This run uses the IHP SG13G2 PDK with a modified .lib file. The gates' delay, capacitance and power values were changed, so the results differ from those of the original IHP SG13G2. The other PDK files (.lef, .gds, wire RC) are unchanged.

**config.mk**
```make
export PLATFORM = ihp-sg13g2
export DESIGN_NAME = a10s_frame_checksum
export DESIGN_NICKNAME = d
export VERILOG_FILES = /design/src/rtl/a10s_stream_pkg.sv /design/src/rtl/st_out_stage.sv /design/src/rtl/a10s_frame_checksum.sv
export SDC_FILE = /design/constraint.sdc
export NUM_CORES = 1
export LEC_CHECK = 0
export ABC_AREA = 0
export CAP_MARGIN = 20
export CORE_UTILIZATION = 64
export DETAILED_ROUTE_END_ITERATION = 12
export DONT_BUFFER_PORTS = 1
export GPL_TIMING_DRIVEN = 0
export LIB_FILES = /design/modified/sg13g2_stdcell_typ_1p20V_25C.lib
export PLACE_DENSITY = 0.83
export SYNTH_ARGS = -nofsm -noshare
export SYNTH_HDL_FRONTEND = slang
export SYNTH_SLANG_ARGS = --single-unit
```
**constraint.sdc**
```tcl
create_clock -name clk_100_clk -period 2 [get_ports clk_100_clk]
set_input_delay 0.1 -clock clk_100_clk [delete_from_list [all_inputs] [get_ports clk_100_clk]]
set_output_delay 0.1 -clock clk_100_clk [all_outputs]
set_load 0.1 [all_outputs]
```
**src/rtl/a10s_stream_pkg.sv**
```systemverilog
// Shared constants and types for the HPS-side frame stream stages.
// Header word layout: magic in the upper half, payload length in the lower half.
package a10s_stream_pkg;

  localparam logic [15:0] FRAME_MAGIC = 16'hA55A;

  localparam int HDR_MAGIC_HI = 31;
  localparam int HDR_MAGIC_LO = 16;
  localparam int HDR_LEN_HI   = 15;
  localparam int HDR_LEN_LO   = 0;

  typedef enum logic [1:0] {
    IDLE    = 2'd0,
    PAYLOAD = 2'd1,
    TRAILER = 2'd2
  } frame_state_t;

endpackage

```
**src/rtl/st_out_stage.sv**
```systemverilog
// One-deep valid/ready output register with a ready-latency-0 downstream side.
// The caller may only assert load while load_ok is high.
module st_out_stage #(
  parameter int DATA_W = 32
) (
  input  logic              clk,
  input  logic              rst,
  input  logic              load,
  input  logic [DATA_W-1:0] load_data,
  input  logic              out_ready,
  output logic [DATA_W-1:0] out_data,
  output logic              out_valid,
  output logic              load_ok
);

  logic              out_valid_q, out_valid_d;
  logic [DATA_W-1:0] out_data_q, out_data_d;

  // A drain and a reload in the same cycle keep the register full with no bubble.
  assign load_ok = !out_valid_q || out_ready;

  always_comb begin
    out_valid_d = out_valid_q;
    out_data_d  = out_data_q;
    if (load) begin
      out_valid_d = 1'b1;
      out_data_d  = load_data;
    end else if (out_ready) begin
      out_valid_d = 1'b0;
    end
  end

  always_ff @(posedge clk) begin
    if (rst) begin
      out_valid_q <= 1'b0;
      out_data_q  <= '0;
    end else begin
      out_valid_q <= out_valid_d;
      out_data_q  <= out_data_d;
    end
  end

  assign out_valid = out_valid_q;
  assign out_data  = out_data_q;

endmodule

```
**src/rtl/a10s_frame_checksum.sv**
```systemverilog
// Frame parser between the two HPS dual-clock FIFOs: forwards header and payload,
// appends a 32-bit wrap-around word sum as trailer, drops and counts bad headers.
module a10s_frame_checksum
  import a10s_stream_pkg::*;
#(
  parameter int MAX_LEN = 1024,
  parameter int CNT_W   = 16
) (
  input  logic             clk_100_clk,
  input  logic             hps_fpga_reset_reset,
  input  logic [31:0]      in_data,
  input  logic             in_valid,
  output logic             in_ready,
  output logic [31:0]      out_data,
  output logic             out_valid,
  input  logic             out_ready,
  output logic [CNT_W-1:0] frame_count,
  output logic [CNT_W-1:0] error_count,
  output logic             busy
);

  localparam logic [31:0] MAX_LEN_U = MAX_LEN;

  frame_state_t     state_q, state_d;
  logic [31:0]      sum_q, sum_d;
  logic [15:0]      remaining_q, remaining_d;
  logic [CNT_W-1:0] frame_count_q, frame_count_d;
  logic [CNT_W-1:0] error_count_q, error_count_d;

  logic        rst;
  logic        load_ok;
  logic        load;
  logic [31:0] load_data;
  logic        accept;
  logic [15:0] hdr_len;
  logic        hdr_good;

  function automatic logic [CNT_W-1:0] sat_inc(input logic [CNT_W-1:0] v);
    return (&v) ? v : v + CNT_W'(1);
  endfunction

  assign rst      = hps_fpga_reset_reset;
  assign hdr_len  = in_data[HDR_LEN_HI:HDR_LEN_LO];
  assign hdr_good = (in_data[HDR_MAGIC_HI:HDR_MAGIC_LO] == FRAME_MAGIC) &&
                    ({16'd0, hdr_len} <= MAX_LEN_U);

  // No input is taken in the trailer cycle; the output register is busy with the sum.
  assign in_ready = load_ok && (state_q != TRAILER) && !rst;
  assign accept   = in_valid && in_ready;

  always_ff @(posedge clk_100_clk) begin
    if (rst) begin
      state_q       <= IDLE;
      sum_q         <= '0;
      remaining_q   <= '0;
      frame_count_q <= '0;
      error_count_q <= '0;
    end else begin
      state_q       <= state_d;
      sum_q         <= sum_d;
      remaining_q   <= remaining_d;
      frame_count_q <= frame_count_d;
      error_count_q <= error_count_d;
    end
  end

  always_comb begin
    state_d = state_q;
    case (state_q)
      IDLE: begin
        if (accept && hdr_good) begin
          state_d = (hdr_len == 16'd0) ? TRAILER : PAYLOAD;
        end
      end
      PAYLOAD: begin
        if (accept && (remaining_q == 16'd1)) begin
          state_d = TRAILER;
        end
      end
      TRAILER: begin
        if (load_ok) begin
          state_d = IDLE;
        end
      end
      default: state_d = IDLE;
    endcase
  end

  always_comb begin
    load          = 1'b0;
    load_data     = in_data;
    sum_d         = sum_q;
    remaining_d   = remaining_q;
    frame_count_d = frame_count_q;
    error_count_d = error_count_q;
    case (state_q)
      IDLE: begin
        if (accept) begin
          if (hdr_good) begin
            load        = 1'b1;
            sum_d       = in_data;
            remaining_d = hdr_len;
          end else begin
            error_count_d = sat_inc(error_count_q);
          end
        end
      end
      PAYLOAD: begin
        if (accept) begin
          load        = 1'b1;
          sum_d       = sum_q + in_data;
          remaining_d = remaining_q - 16'd1;
        end
      end
      TRAILER: begin
        if (load_ok) begin
          load          = 1'b1;
          load_data     = sum_q;
          frame_count_d = sat_inc(frame_count_q);
        end
      end
      default: ;
    endcase
  end

  st_out_stage #(
    .DATA_W(32)
  ) u_out (
    .clk       (clk_100_clk),
    .rst       (rst),
    .load      (load),
    .load_data (load_data),
    .out_ready (out_ready),
    .out_data  (out_data),
    .out_valid (out_valid),
    .load_ok   (load_ok)
  );

  assign frame_count = frame_count_q;
  assign error_count = error_count_q;
  assign busy        = (state_q != IDLE) || out_valid;

endmodule

```
**ihp-sg13g2_excerpts/config.mk**
```make
# Some lines of ihp-sg13g2/config.mk
# The design's config.mk overrides what is set with ?=.
export DONT_USE_CELLS += \
sg13g2_lgcp_1 \
sg13g2_sighold \
sg13g2_slgcp_1 \
sg13g2_dfrbp_2
export IO_PLACER_V ?= Metal2
export IO_PLACER_H ?= Metal3
export MIN_ROUTING_LAYER    ?= Metal2
export MAX_ROUTING_LAYER    ?= Metal5
```
**ihp-sg13g2_excerpts/tech.lef**
```lef
# Some lines of ihp-sg13g2/lef/sg13g2_tech.lef
LAYER Metal1
  TYPE ROUTING ;
  DIRECTION HORIZONTAL ;
  PITCH 0.42 ;
  WIDTH 0.16 ;
END Metal1
LAYER Metal2
  TYPE ROUTING ;
  DIRECTION VERTICAL ;
  PITCH 0.48 ;
  WIDTH 0.20 ;
END Metal2
LAYER Metal3
  TYPE ROUTING ;
  DIRECTION HORIZONTAL ;
  PITCH 0.42 ;
  WIDTH 0.20 ;
END Metal3
LAYER Metal4
  TYPE ROUTING ;
  DIRECTION VERTICAL ;
  PITCH 0.48 ;
  WIDTH 0.20 ;
END Metal4
LAYER Metal5
  TYPE ROUTING ;
  DIRECTION HORIZONTAL ;
  PITCH 0.42 ;
  WIDTH 0.20 ;
END Metal5
# Some lines of ihp-sg13g2/lef/sg13g2_stdcell.lef
SITE CoreSite
  CLASS CORE ;
  SIZE 0.48 BY 3.78 ;
END CoreSite
```
**ihp-sg13g2_excerpts/setRC.tcl**
```tcl
# Some lines of ihp-sg13g2/setRC.tcl
# kohm/um and pF/um, for estimates until the routed wires are extracted.
set_layer_rc -layer Metal2 -resistance 2.53519E-03 -capacitance 1.69121E-04
set_layer_rc -layer Metal3 -resistance 1.54329E-03 -capacitance 1.82832E-04
set_layer_rc -layer Metal4 -resistance 6.31424E-04 -capacitance 1.66454E-04
set_layer_rc -layer Metal5 -resistance 6.84051E-04 -capacitance 8.57431E-05
set_wire_rc -signal -resistance 2.07259E-03 -capacitance 1.73072E-04
set_wire_rc -clock -resistance 2.48603E-03 -capacitance 1.44812E-04
```
**ihp-sg13g2_excerpts/modified/cells.lib**
```liberty
/* Modified .lib (not the original IHP SG13G2 values) */
/* Excerpt of the modified library that the flow read. It holds, for a selection of cell families,
   the type with the most instances after synthesis. It also covers part of the worst setup path
   after layout. Some of that path's arcs have their delay table, with only the index points near
   the path's slews and loads. Where several tables fit an arc's edges, the slowest sets its delay;
   tables that set no delay on this path are left out. Further tables are examples, with their first
   few index points only. Everything else is left out. */
/* /design/modified/sg13g2_stdcell_typ_1p20V_25C.lib (modified) */
library (sg13g2_stdcell_typ_1p20V_25C) {
  delay_model : table_lookup;
  capacitive_load_unit (1,pf);
  leakage_power_unit : "1pW";
  time_unit : "1ns";
  voltage_unit : "1V";
  input_threshold_pct_fall : 50;
  input_threshold_pct_rise : 50;
  nom_voltage : 1.2;
  output_threshold_pct_fall : 50;
  output_threshold_pct_rise : 50;
  slew_lower_threshold_pct_fall : 20;
  slew_lower_threshold_pct_rise : 20;
  slew_upper_threshold_pct_fall : 80;
  slew_upper_threshold_pct_rise : 80;
  power_lut_template (POWER_7x7ds1) {
    variable_1 : input_transition_time;
    variable_2 : total_output_net_capacitance;
  }
  lu_table_template (TIMING_DELAY_7x7ds1) {
    variable_1 : input_net_transition;
    variable_2 : total_output_net_capacitance;
  }
  power_lut_template (passive_POWER_7x1ds1) {
    variable_1 : input_transition_time;
  }
  cell (sg13g2_a21oi_1) {
    area : 9.072;
    cell_leakage_power : 112.187;
    pin (Y) {
      direction : "output";
      function : "!((A1*A2)+B1)";
      timing () {
        related_pin : "A1";
        timing_sense : negative_unate;
        timing_type : combinational;
        cell_rise (TIMING_DELAY_7x7ds1) {
          index_1 ("0.0186, 0.0966, 0.174");
          index_2 ("0.001, 0.0234");
          values ( \
            "0.0281461, 0.107222", \
            "0.0435887, 0.126697", \
            "0.052042, 0.143071" \
          );
        }
      }
    }
    pin (A1) {
      direction : "input";
      capacitance : 0.00322489;
    }
    pin (A2) {
      direction : "input";
      capacitance : 0.00326295;
    }
    pin (B1) {
      direction : "input";
      capacitance : 0.00307977;
    }
  }
  cell (sg13g2_and2_1) {
    area : 9.072;
    cell_leakage_power : 140.362;
    pin (X) {
      direction : "output";
      function : "(A*B)";
      timing () {
        related_pin : "B";
        timing_sense : positive_unate;
        timing_type : combinational;
        cell_rise (TIMING_DELAY_7x7ds1) {
          index_1 ("0.0186, 0.0966, 0.174");
          index_2 ("0.001, 0.0234");
          values ( \
            "0.0524397, 0.103383", \
            "0.0753187, 0.126846", \
            "0.0909164, 0.143331" \
          );
        }
      }
    }
    pin (A) {
      direction : "input";
      capacitance : 0.00310192;
    }
    pin (B) {
      direction : "input";
      capacitance : 0.00309407;
    }
  }
  cell (sg13g2_buf_1) {
    area : 7.2576;
    cell_leakage_power : 204.086;
    pin (X) {
      direction : "output";
      function : "A";
    }
    pin (A) {
      direction : "input";
      capacitance : 0.00316875;
    }
  }
  cell (sg13g2_buf_4) {
    area : 14.5152;
    pin (X) {
      direction : "output";
      function : "A";
      timing () {
        related_pin : "A";
        timing_sense : positive_unate;
        timing_type : combinational;
        cell_rise (TIMING_DELAY_7x7ds1) {
          index_1 ("0.0186, 0.0966, 0.174");
          index_2 ("0.001, 0.0936");
          values ( \
            "0.0510211, 0.10546", \
            "0.0810446, 0.136335", \
            "0.10229, 0.15936" \
          );
        }
      }
    }
    pin (A) {
      direction : "input";
      capacitance : 0.00518301;
    }
  }
  cell (sg13g2_dfrbpq_1) {
    area : 48.9888;
    cell_leakage_power : 581.988;
    pin (Q) {
      direction : "output";
      function : "IQ";
    }
    pin (CLK) {
      direction : "input";
      capacitance : 0.00396064;
      internal_power () {
        rise_power (passive_POWER_7x1ds1) {
          index_1 ("0.0186, 0.0966");
          values ( \
            "0.0150236, 0.0144983" \
          );
        }
      }
    }
    pin (D) {
      direction : "input";
      capacitance : 0.00203006;
    }
    pin (RESET_B) {
      direction : "input";
      capacitance : 0.00727392;
    }
    ff (IQ,IQN) {
      clear : "RESET_B'";
      clocked_on : "CLK";
      next_state : "D";
    }
  }
  cell (sg13g2_dfrbpq_2) {
    area : 50.8032;
    pin (Q) {
      direction : "output";
      function : "IQ";
      timing () {
        related_pin : "CLK";
        timing_sense : non_unate;
        timing_type : rising_edge;
        cell_fall (TIMING_DELAY_7x7ds1) {
          index_1 ("0.0186, 0.0966");
          index_2 ("0.078, 0.1296");
          values ( \
            "0.216667, 0.263715", \
            "0.247452, 0.294451" \
          );
        }
      }
    }
    pin (CLK) {
      direction : "input";
      capacitance : 0.00397406;
    }
    pin (D) {
      direction : "input";
      capacitance : 0.00203529;
    }
    pin (RESET_B) {
      direction : "input";
      capacitance : 0.00733693;
    }
    ff (IQ,IQN) {
      clear : "RESET_B'";
      clocked_on : "CLK";
      next_state : "D";
    }
  }
  cell (sg13g2_inv_1) {
    area : 5.4432;
    cell_leakage_power : 71.1936;
    pin (Y) {
      direction : "output";
      function : "!(A)";
      timing () {
        related_pin : "A";
        timing_sense : negative_unate;
        timing_type : combinational;
        cell_rise (TIMING_DELAY_7x7ds1) {
          index_1 ("0.0186, 0.0966, 0.174");
          index_2 ("0.001, 0.0234, 0.039");
          values ( \
            "0.0125445, 0.0517871, 0.0781636", \
            "0.0242984, 0.0777012, 0.105129", \
            "0.0301702, 0.0982283, 0.128855" \
          );
        }
      }
    }
    pin (A) {
      direction : "input";
      capacitance : 0.00358431;
    }
  }
  cell (sg13g2_mux2_1) {
    area : 18.144;
    cell_leakage_power : 403.996;
    pin (X) {
      direction : "output";
      function : "(!S*A0)+(S*A1)";
      timing () {
        related_pin : "A0";
        timing_sense : positive_unate;
        timing_type : combinational;
        cell_rise (TIMING_DELAY_7x7ds1) {
          index_1 ("0.0186, 0.0966, 0.174");
          index_2 ("0.001, 0.0234");
          values ( \
            "0.0427694, 0.0810001", \
            "0.0619949, 0.100406", \
            "0.0750777, 0.113972" \
          );
        }
      }
    }
    pin (A0) {
      direction : "input";
      capacitance : 0.00342008;
    }
    pin (A1) {
      direction : "input";
      capacitance : 0.00354807;
    }
    pin (S) {
      direction : "input";
      capacitance : 0.00621188;
    }
  }
  cell (sg13g2_nand2_1) {
    area : 7.2576;
    cell_leakage_power : 132.43;
    pin (Y) {
      direction : "output";
      function : "!(A*B)";
    }
    pin (A) {
      direction : "input";
      capacitance : 0.00320338;
    }
    pin (B) {
      direction : "input";
      capacitance : 0.00330571;
    }
  }
  cell (sg13g2_nand2_2) {
    area : 10.8864;
    pin (Y) {
      direction : "output";
      function : "!(A*B)";
      timing () {
        related_pin : "B";
        timing_sense : negative_unate;
        timing_type : combinational;
        cell_fall (TIMING_DELAY_7x7ds1) {
          index_1 ("0.3294, 0.6408");
          index_2 ("0.001, 0.0468");
          values ( \
            "0.074322, 0.215476", \
            "0.0927766, 0.284308" \
          );
        }
      }
    }
    pin (A) {
      direction : "input";
      capacitance : 0.0062067;
    }
    pin (B) {
      direction : "input";
      capacitance : 0.00634157;
    }
  }
  cell (sg13g2_nor2_1) {
    area : 7.2576;
    cell_leakage_power : 101.167;
    pin (Y) {
      direction : "output";
      function : "!(A+B)";
      internal_power () {
        related_pin : "B";
        rise_power (POWER_7x7ds1) {
          index_1 ("0.0186, 0.0966");
          index_2 ("0.001, 0.0234");
          values ( \
            "0.00218997, 0.00259958", \
            "0.00210819, 0.00235125" \
          );
        }
      }
    }
    pin (A) {
      direction : "input";
      capacitance : 0.00419614;
    }
    pin (B) {
      direction : "input";
      capacitance : 0.0040283;
    }
  }
  cell (sg13g2_nor2b_1) {
    area : 9.072;
    pin (Y) {
      direction : "output";
      function : "!(A+!B_N)";
      timing () {
        related_pin : "B_N";
        timing_sense : positive_unate;
        timing_type : combinational;
        cell_fall (TIMING_DELAY_7x7ds1) {
          index_1 ("0.0966, 0.174, 0.3294");
          index_2 ("0.001, 0.0234");
          values ( \
            "0.0517013, 0.0825972", \
            "0.0633102, 0.0947554", \
            "0.0794058, 0.112321" \
          );
        }
      }
    }
    pin (A) {
      direction : "input";
      capacitance : 0.0040344;
    }
    pin (B_N) {
      direction : "input";
      capacitance : 0.00312698;
    }
  }
  cell (sg13g2_o21ai_1) {
    area : 9.072;
    cell_leakage_power : 160.833;
    pin (Y) {
      direction : "output";
      function : "!((A1+A2)*B1)";
      timing () {
        related_pin : "B1";
        timing_sense : negative_unate;
        timing_type : combinational;
        when : "(!A1 * A2)";
        cell_fall (TIMING_DELAY_7x7ds1) {
          index_1 ("0.0186, 0.0966, 0.174");
          index_2 ("0.001, 0.0234");
          values ( \
            "0.0268686, 0.11037", \
            "0.0451605, 0.145116", \
            "0.0548737, 0.174819" \
          );
        }
      }
      internal_power () {
        related_pin : "B1";
        rise_power (POWER_7x7ds1) {
          index_1 ("0.0186, 0.0966");
          index_2 ("0.001, 0.0234");
          values ( \
            "0.00146722, 0.00191215", \
            "0.00133435, 0.00170767" \
          );
        }
      }
    }
    pin (A1) {
      direction : "input";
      capacitance : 0.0047876;
    }
    pin (A2) {
      direction : "input";
      capacitance : 0.00474365;
    }
    pin (B1) {
      direction : "input";
      capacitance : 0.00455767;
    }
  }
  cell (sg13g2_or2_1) {
    area : 9.072;
    cell_leakage_power : 118.342;
    pin (X) {
      direction : "output";
      function : "(A+B)";
      timing () {
        related_pin : "A";
        timing_sense : positive_unate;
        timing_type : combinational;
        cell_rise (TIMING_DELAY_7x7ds1) {
          index_1 ("0.0186, 0.0966, 0.174");
          index_2 ("0.001, 0.0234");
          values ( \
            "0.0366384, 0.0795216", \
            "0.0607948, 0.104018", \
            "0.0763731, 0.120162" \
          );
        }
      }
    }
    pin (A) {
      direction : "input";
      capacitance : 0.0029625;
    }
    pin (B) {
      direction : "input";
      capacitance : 0.00275654;
    }
  }
  cell (sg13g2_tiehi) {
    area : 7.2576;
    cell_leakage_power : 82.4539;
    pin (L_HI) {
      direction : "output";
      function : "1";
    }
  }
  cell (sg13g2_xnor2_1) {
    area : 14.5152;
    cell_leakage_power : 381.743;
    pin (Y) {
      direction : "output";
      function : "!(A^B)";
      timing () {
        related_pin : "A";
        timing_sense : non_unate;
        timing_type : combinational;
        cell_rise (TIMING_DELAY_7x7ds1) {
          index_1 ("0.0186, 0.0966");
          index_2 ("0.001, 0.0234, 0.039");
          values ( \
            "0.0315497, 0.108121, 0.160281", \
            "0.0475239, 0.126778, 0.17915" \
          );
        }
      }
    }
    pin (A) {
      direction : "input";
      capacitance : 0.00685858;
    }
    pin (B) {
      direction : "input";
      capacitance : 0.00620774;
    }
  }
}
```
(results with the modified .lib)
# --- Use of the excerpt's cells after synthesis ---
synth_cells_by_type:
  columns: ["cell", "count", "area_um2"]
  rows:
  - ["nor2_1", 185, 1342.7]
  - ["dfrbpq_1", 115, 5633.7]
  - ["o21ai_1", 90, 816.5]
  - ["nand2_1", 75, 544.3]
  - ["a21oi_1", 63, 571.5]
  - ["buf_1", 50, 362.9]
  - ["xnor2_1", 38, 551.6]
  - ["inv_1", 35, 190.5]
  - ["mux2_1", 27, 489.9]
  - ["nor2b_1", 20, 181.4]
  - ["and2_1", 17, 154.2]
  - ["or2_1", 10, 90.7]
  - ["buf_4", 8, 116.1]
  - ["tiehi", 1, 7.3]
  - ["types not in the excerpt (21)", 238, 2636.8]
  - ["all cells", 972, 13690.1]

# --- Cell delays on the worst setup path of the routed design ---
# Extracted parasitics: loads include the wires, and delays are computed at the effective capacitance, not at the whole load.
layout_launch:
  path_type: "reg-to-reg"
  launch_clock_arrival_ns: 0.2863
layout_path_arcs:
  columns: ["cell", "arc", "edge_in_out", "wire_delay_in_ns", "input_slew_ns", "load_cap_pF", "arc_delay_ns"]
  rows:
  - ["dfrbpq_2", "CLK->Q", "rise->fall", 0.0000, 0.0194, 0.1274, 0.2588]
  - ["nor2b_1", "B_N->Y", "fall->fall", 0.0006, 0.1650, 0.0143, 0.0806]
  - ["nor3_2", "B->Y", "fall->rise", 0.0001, 0.0328, 0.1245, 0.3407]
  - ["nand2_2", "B->Y", "rise->fall", 0.0023, 0.4429, 0.0154, 0.1309]
  - ["nor2_1", "B->Y", "fall->rise", 0.0003, 0.0885, 0.0096, 0.0623]
  - ["and2_1", "B->X", "rise->rise", 0.0001, 0.0580, 0.0077, 0.0793]
  - ["buf_4", "A->X", "rise->rise", 0.0001, 0.0326, 0.0246, 0.0701]
  - ["buf_2", "A->X", "rise->rise", 0.0003, 0.0292, 0.0576, 0.1051]
  - ["o21ai_1", "B1->Y", "rise->fall", 0.0005, 0.0891, 0.0089, 0.0781]
  - ["buf_1", "A->X", "fall->fall", 0.0001, 0.0730, 0.0296, 0.1044]
  - ["buf_2", "A->X", "fall->fall", 0.0002, 0.0704, 0.0589, 0.1157]
  - ["and3_2", "B->X", "fall->fall", 0.0002, 0.0713, 0.0465, 0.1266]
  - ["buf_1", "A->X", "fall->fall", 0.0005, 0.0637, 0.0256, 0.0951]
  - ["buf_2", "A->X", "fall->fall", 0.0003, 0.0616, 0.0593, 0.1128]
  - ["nor2_1", "A->Y", "fall->rise", 0.0007, 0.0718, 0.0126, 0.0719]
  - ["nor3_1", "C->Y", "rise->fall", 0.0003, 0.0685, 0.0028, 0.0246]
layout_path_end:
  arrival_ns: 2.1500
  required_time_ns: 2.1998
  slack_ns: 0.0498

(results with the modified .lib)
==> results by group <==
Outcome
  • Status: finished, violations left
  • Failing checks: fanout limit

Final layout
  • Area added between synthesis and finish: 24.4%
  • FILL cells: 836
  • Layout Cells excl Fill: 1234
  • # diodes: 0
  • Share of cells above drive strength 1: 0.0818
  • Nets: 1259

STA
  • Endpoints failing setup: 0
  • Max-fanout violation count: 1
  • Final Hold Viols: 0
  • Fmax: 513 MHz
  • Setup TNS: 0 ps
  • Share of the clock period used by the worst path: 0.975
  • Min cycle time layout: 1950 ps
  • Slew headroom: 0.783
  • Slew Limit Fails: 0
  • Slew @ Worst Pin: 544 ps
  • Clk_skew: 12.8 ps

Worst setup path
  • CP startpoint: u_out.out_valid
  • Data arrival, critical path: 2150 ps
  • WP data required: 2200 ps
  • Crit Path Class: flip-flop to flip-flop
  • Critical Path Fanout Max: 8
  • Crit end category: flip-flop
  • Worst r2r src: u_out.out_valid
  • Startpoint types: flip-flop

Floorplan
  • Cell Rows: 38
  • I/O pin total: 103
  • Core Footprint: 21000 um^2
  • Die area: 32900 um^2
  • Tapcells inserted: 0
  • Die span in x: 181 um
  • Die Y: 181 um
  • Initial Util: 0.653

Clock tree
  • H-tree lvl count: 5
  • CTS tree: done
  • Worst-skew pair later-pin latency: 300 ps
  • Root buffer cell: buf_8
  • Clock-pin slew on the worst setup and hold paths: 20 ps
  • CTS Buffer Depth: 3
  • TritonCTS buffer count: 49
  • Clock Sinks: 115

Global route
  • First-pass GRT wire length: 52.1 mm
  • Vias in the first global route: 7656
  • Initial antenna violation count: 0
  • Largest net degree at the start of global routing: 17
  • Grt total ovfl: 0
  • Gr usage total: 0.137

Min path
  • Hold Crit Class: input port to flip-flop
  • HP Start: in_data[31]

Synthesis
  • Syn Inst Count: 972
  • Synthesized area: 13700 um^2
  • Register area share after synthesis: 0.412
  • Cell accounting for the most synthesized area: dfrbpq_1
  • Flops & latches, synth: 115
  • Most used DFF post-synth: dfrbpq_1
  • Yosys top cell area share: 0.412
  • Yosys warns: 1
  • Synth area leaders: dfrbpq_1 41%, nor2_1 9.8%, o21ai_1 6.0%
  • Syn avg cell area: 14.1 um^2
  • Distinct cells, synth: 35

Routing
  • Final wirelength: 33.7 mm
  • Initial drt markers: 779
  • Vias per cell: 6.50
  • Routed Antenna Nets: 0
  • Drt wl/cell: 27.3 um
  • Via Count: 8019
  • TritonRoute pass-1 iters: 5
  • Residual DRC: 0

Place
  • DP HPWL: 24.4 mm
  • GP Congestion: 0.506
  • Dpl cells: 1136
  • IO buf count: 0

Flow run
  • Max-Cap Viols: 0

Power and ir drop
  • Leak pwr: 520 nW
  • Power density cells: 522 nW/um^2
  • Peak VDD IR: 0.0160 V
## worst max-delay path, stage by stage (launching register included)
cell,delay [ps]
dfrbpq_2,260
nor2b_1,80
nor3_2,340
nand2_2,130
nor2_1,60
and2_1,80
buf_4,70
buf_2,110
o21ai_1,80
buf_1,100
buf_2,120
and3_2,130
buf_1,100
buf_2,110
nor2_1,70
nor3_1,20
## sequential cells by signal, summed over array words and instances (netlist names)
register	count
frame_count	16
u_out.out_valid	1
state_q	2
remaining_q	16
u_out.out_data	32
sum_q	32
error_count	16
## stage by stage
stage / total power, mW / setup WS [ps] / utilization / hold slack (ps) / cell area, um^2
final: 8.89 / 49.8 / 0.813 / 7.20 / 17000
after global routing: 9.05 / -16.9 / 0.813 / 8.60 / 17000
after CTS: 8.88 / 28.1 / 0.809 / 9.14 / 17000
after detailed placement: 4.50 / -724 / 0.710 / 200 / 14900
after global placement: 4.48 / -415 / 0.693 / 197 / 14500
after floorplan: 4.45 / 2.87 / - / 182 / 14500
## placed cells by master (no fill, tap or decap), types with 13 or more instances in the layout
| cell | synthesis | final |
|---|---|---|
| xor2_1 | 17 | 17 |
| buf_8 | 1 | 34 |
| nand4_1 | 13 | 13 |
| nand3_1 | 24 | 24 |
| a22oi_1 | 36 | 36 |
| xnor2_1 | 38 | 38 |
| o21ai_1 | 90 | 90 |
| a21oi_1 | 63 | 63 |
| buf_16 | 0 | 16 |
| nor2_1 | 185 | 185 |
| buf_1 | 50 | 103 |
| buf_2 | 8 | 28 |
| nor2b_1 | 20 | 20 |
| tiehi | 1 | 115 |
| and2_1 | 17 | 17 |
| inv_1 | 35 | 35 |
| dlygate4sd3_1 | 0 | 25 |
| dfrbpq_1 | 115 | 112 |
| nor3_1 | 60 | 59 |
| nand2_1 | 75 | 74 |
| a21o_1 | 20 | 20 |
| mux2_1 | 27 | 27 |
## per-layer routing
| layer | track usage | part of all wire | wire, um | vias to the layer above |
|---|---|---|---|---|
| Metal5 | 0 | 0.0020 | 68 | - |
| Metal4 | 0.0103 | 0.090 | 3020 | 10 |
| Metal3 | 0.203 | 0.42 | 14000 | 485 |
| Metal2 | 0.355 | 0.49 | 16600 | 3680 |
| Metal1 | - | - | - | 3844 |
## synthesized netlist by cell type, drive strengths merged (12+ instances only)
master / instances
a21o: 20
a21oi: 64
a221oi: 12
a22oi: 36
and2: 17
buf: 67
dfrbpq: 115
inv: 36
mux2: 30
nand2: 75
nand3: 24
nand4: 13
nor2: 185
nor2b: 20
nor3: 60
nor4: 13
o21ai: 90
xnor2: 38
xor2: 17
## cell type report
cell class / count / area, um^2 / area share
inverter: 36 / 198 / 0.0116
timing repair buffer: 87 / 878 / 0.0515
sequential: 115 / 5640 / 0.331
clock buffer: 62 / 1620 / 0.0952
tie: 115 / 835 / 0.0490
buffer: 66 / 568 / 0.0333
multi-input combinational: 753 / 7300 / 0.428
## worst paths after layout
path                                            to  slack [ps]  depth (start not counted)
worst max register to register  u_out.out_data[30]          50                         15
worst max-delay path            u_out.out_data[30]          50                         15
worst min-delay path                     sum_q[31]           7                          3
worst min register to register     remaining_q[10]         240                          2
## cells by family (layout without fill, tap and decap cells)
kind of cell | after synthesis | in the layout | synth area share
xor gates and xnor gates | 55 | 55 | 0.0583
DFF | 115 | 115 | 0.412
buffers and inverters | 103 | 251 | 0.0565
muxes | 30 | 30 | 0.0402
and+or+nand+nor | 446 | 446 | 0.271
AOI/OAI and AO/OA | 222 | 222 | 0.162
other | 1 | 115 | 0.000530
## timing repair
item / CTS / global route
hold buffers: 25 / 0
endpoints found under the hold margin: 39 / 0
setup endpoints to repair: 94 / 27
pin swaps: 3 / 13
setup buffers: 3 / 8
gates resized for setup: 5 / 10
## report_power, final
group | switching, mW | internal, mW
combinational | 0.170 | 0.0964
sequential | 0.0111 | 4.25
clock | 1.24 | 3.12
(Power assumes the default switching activity.)
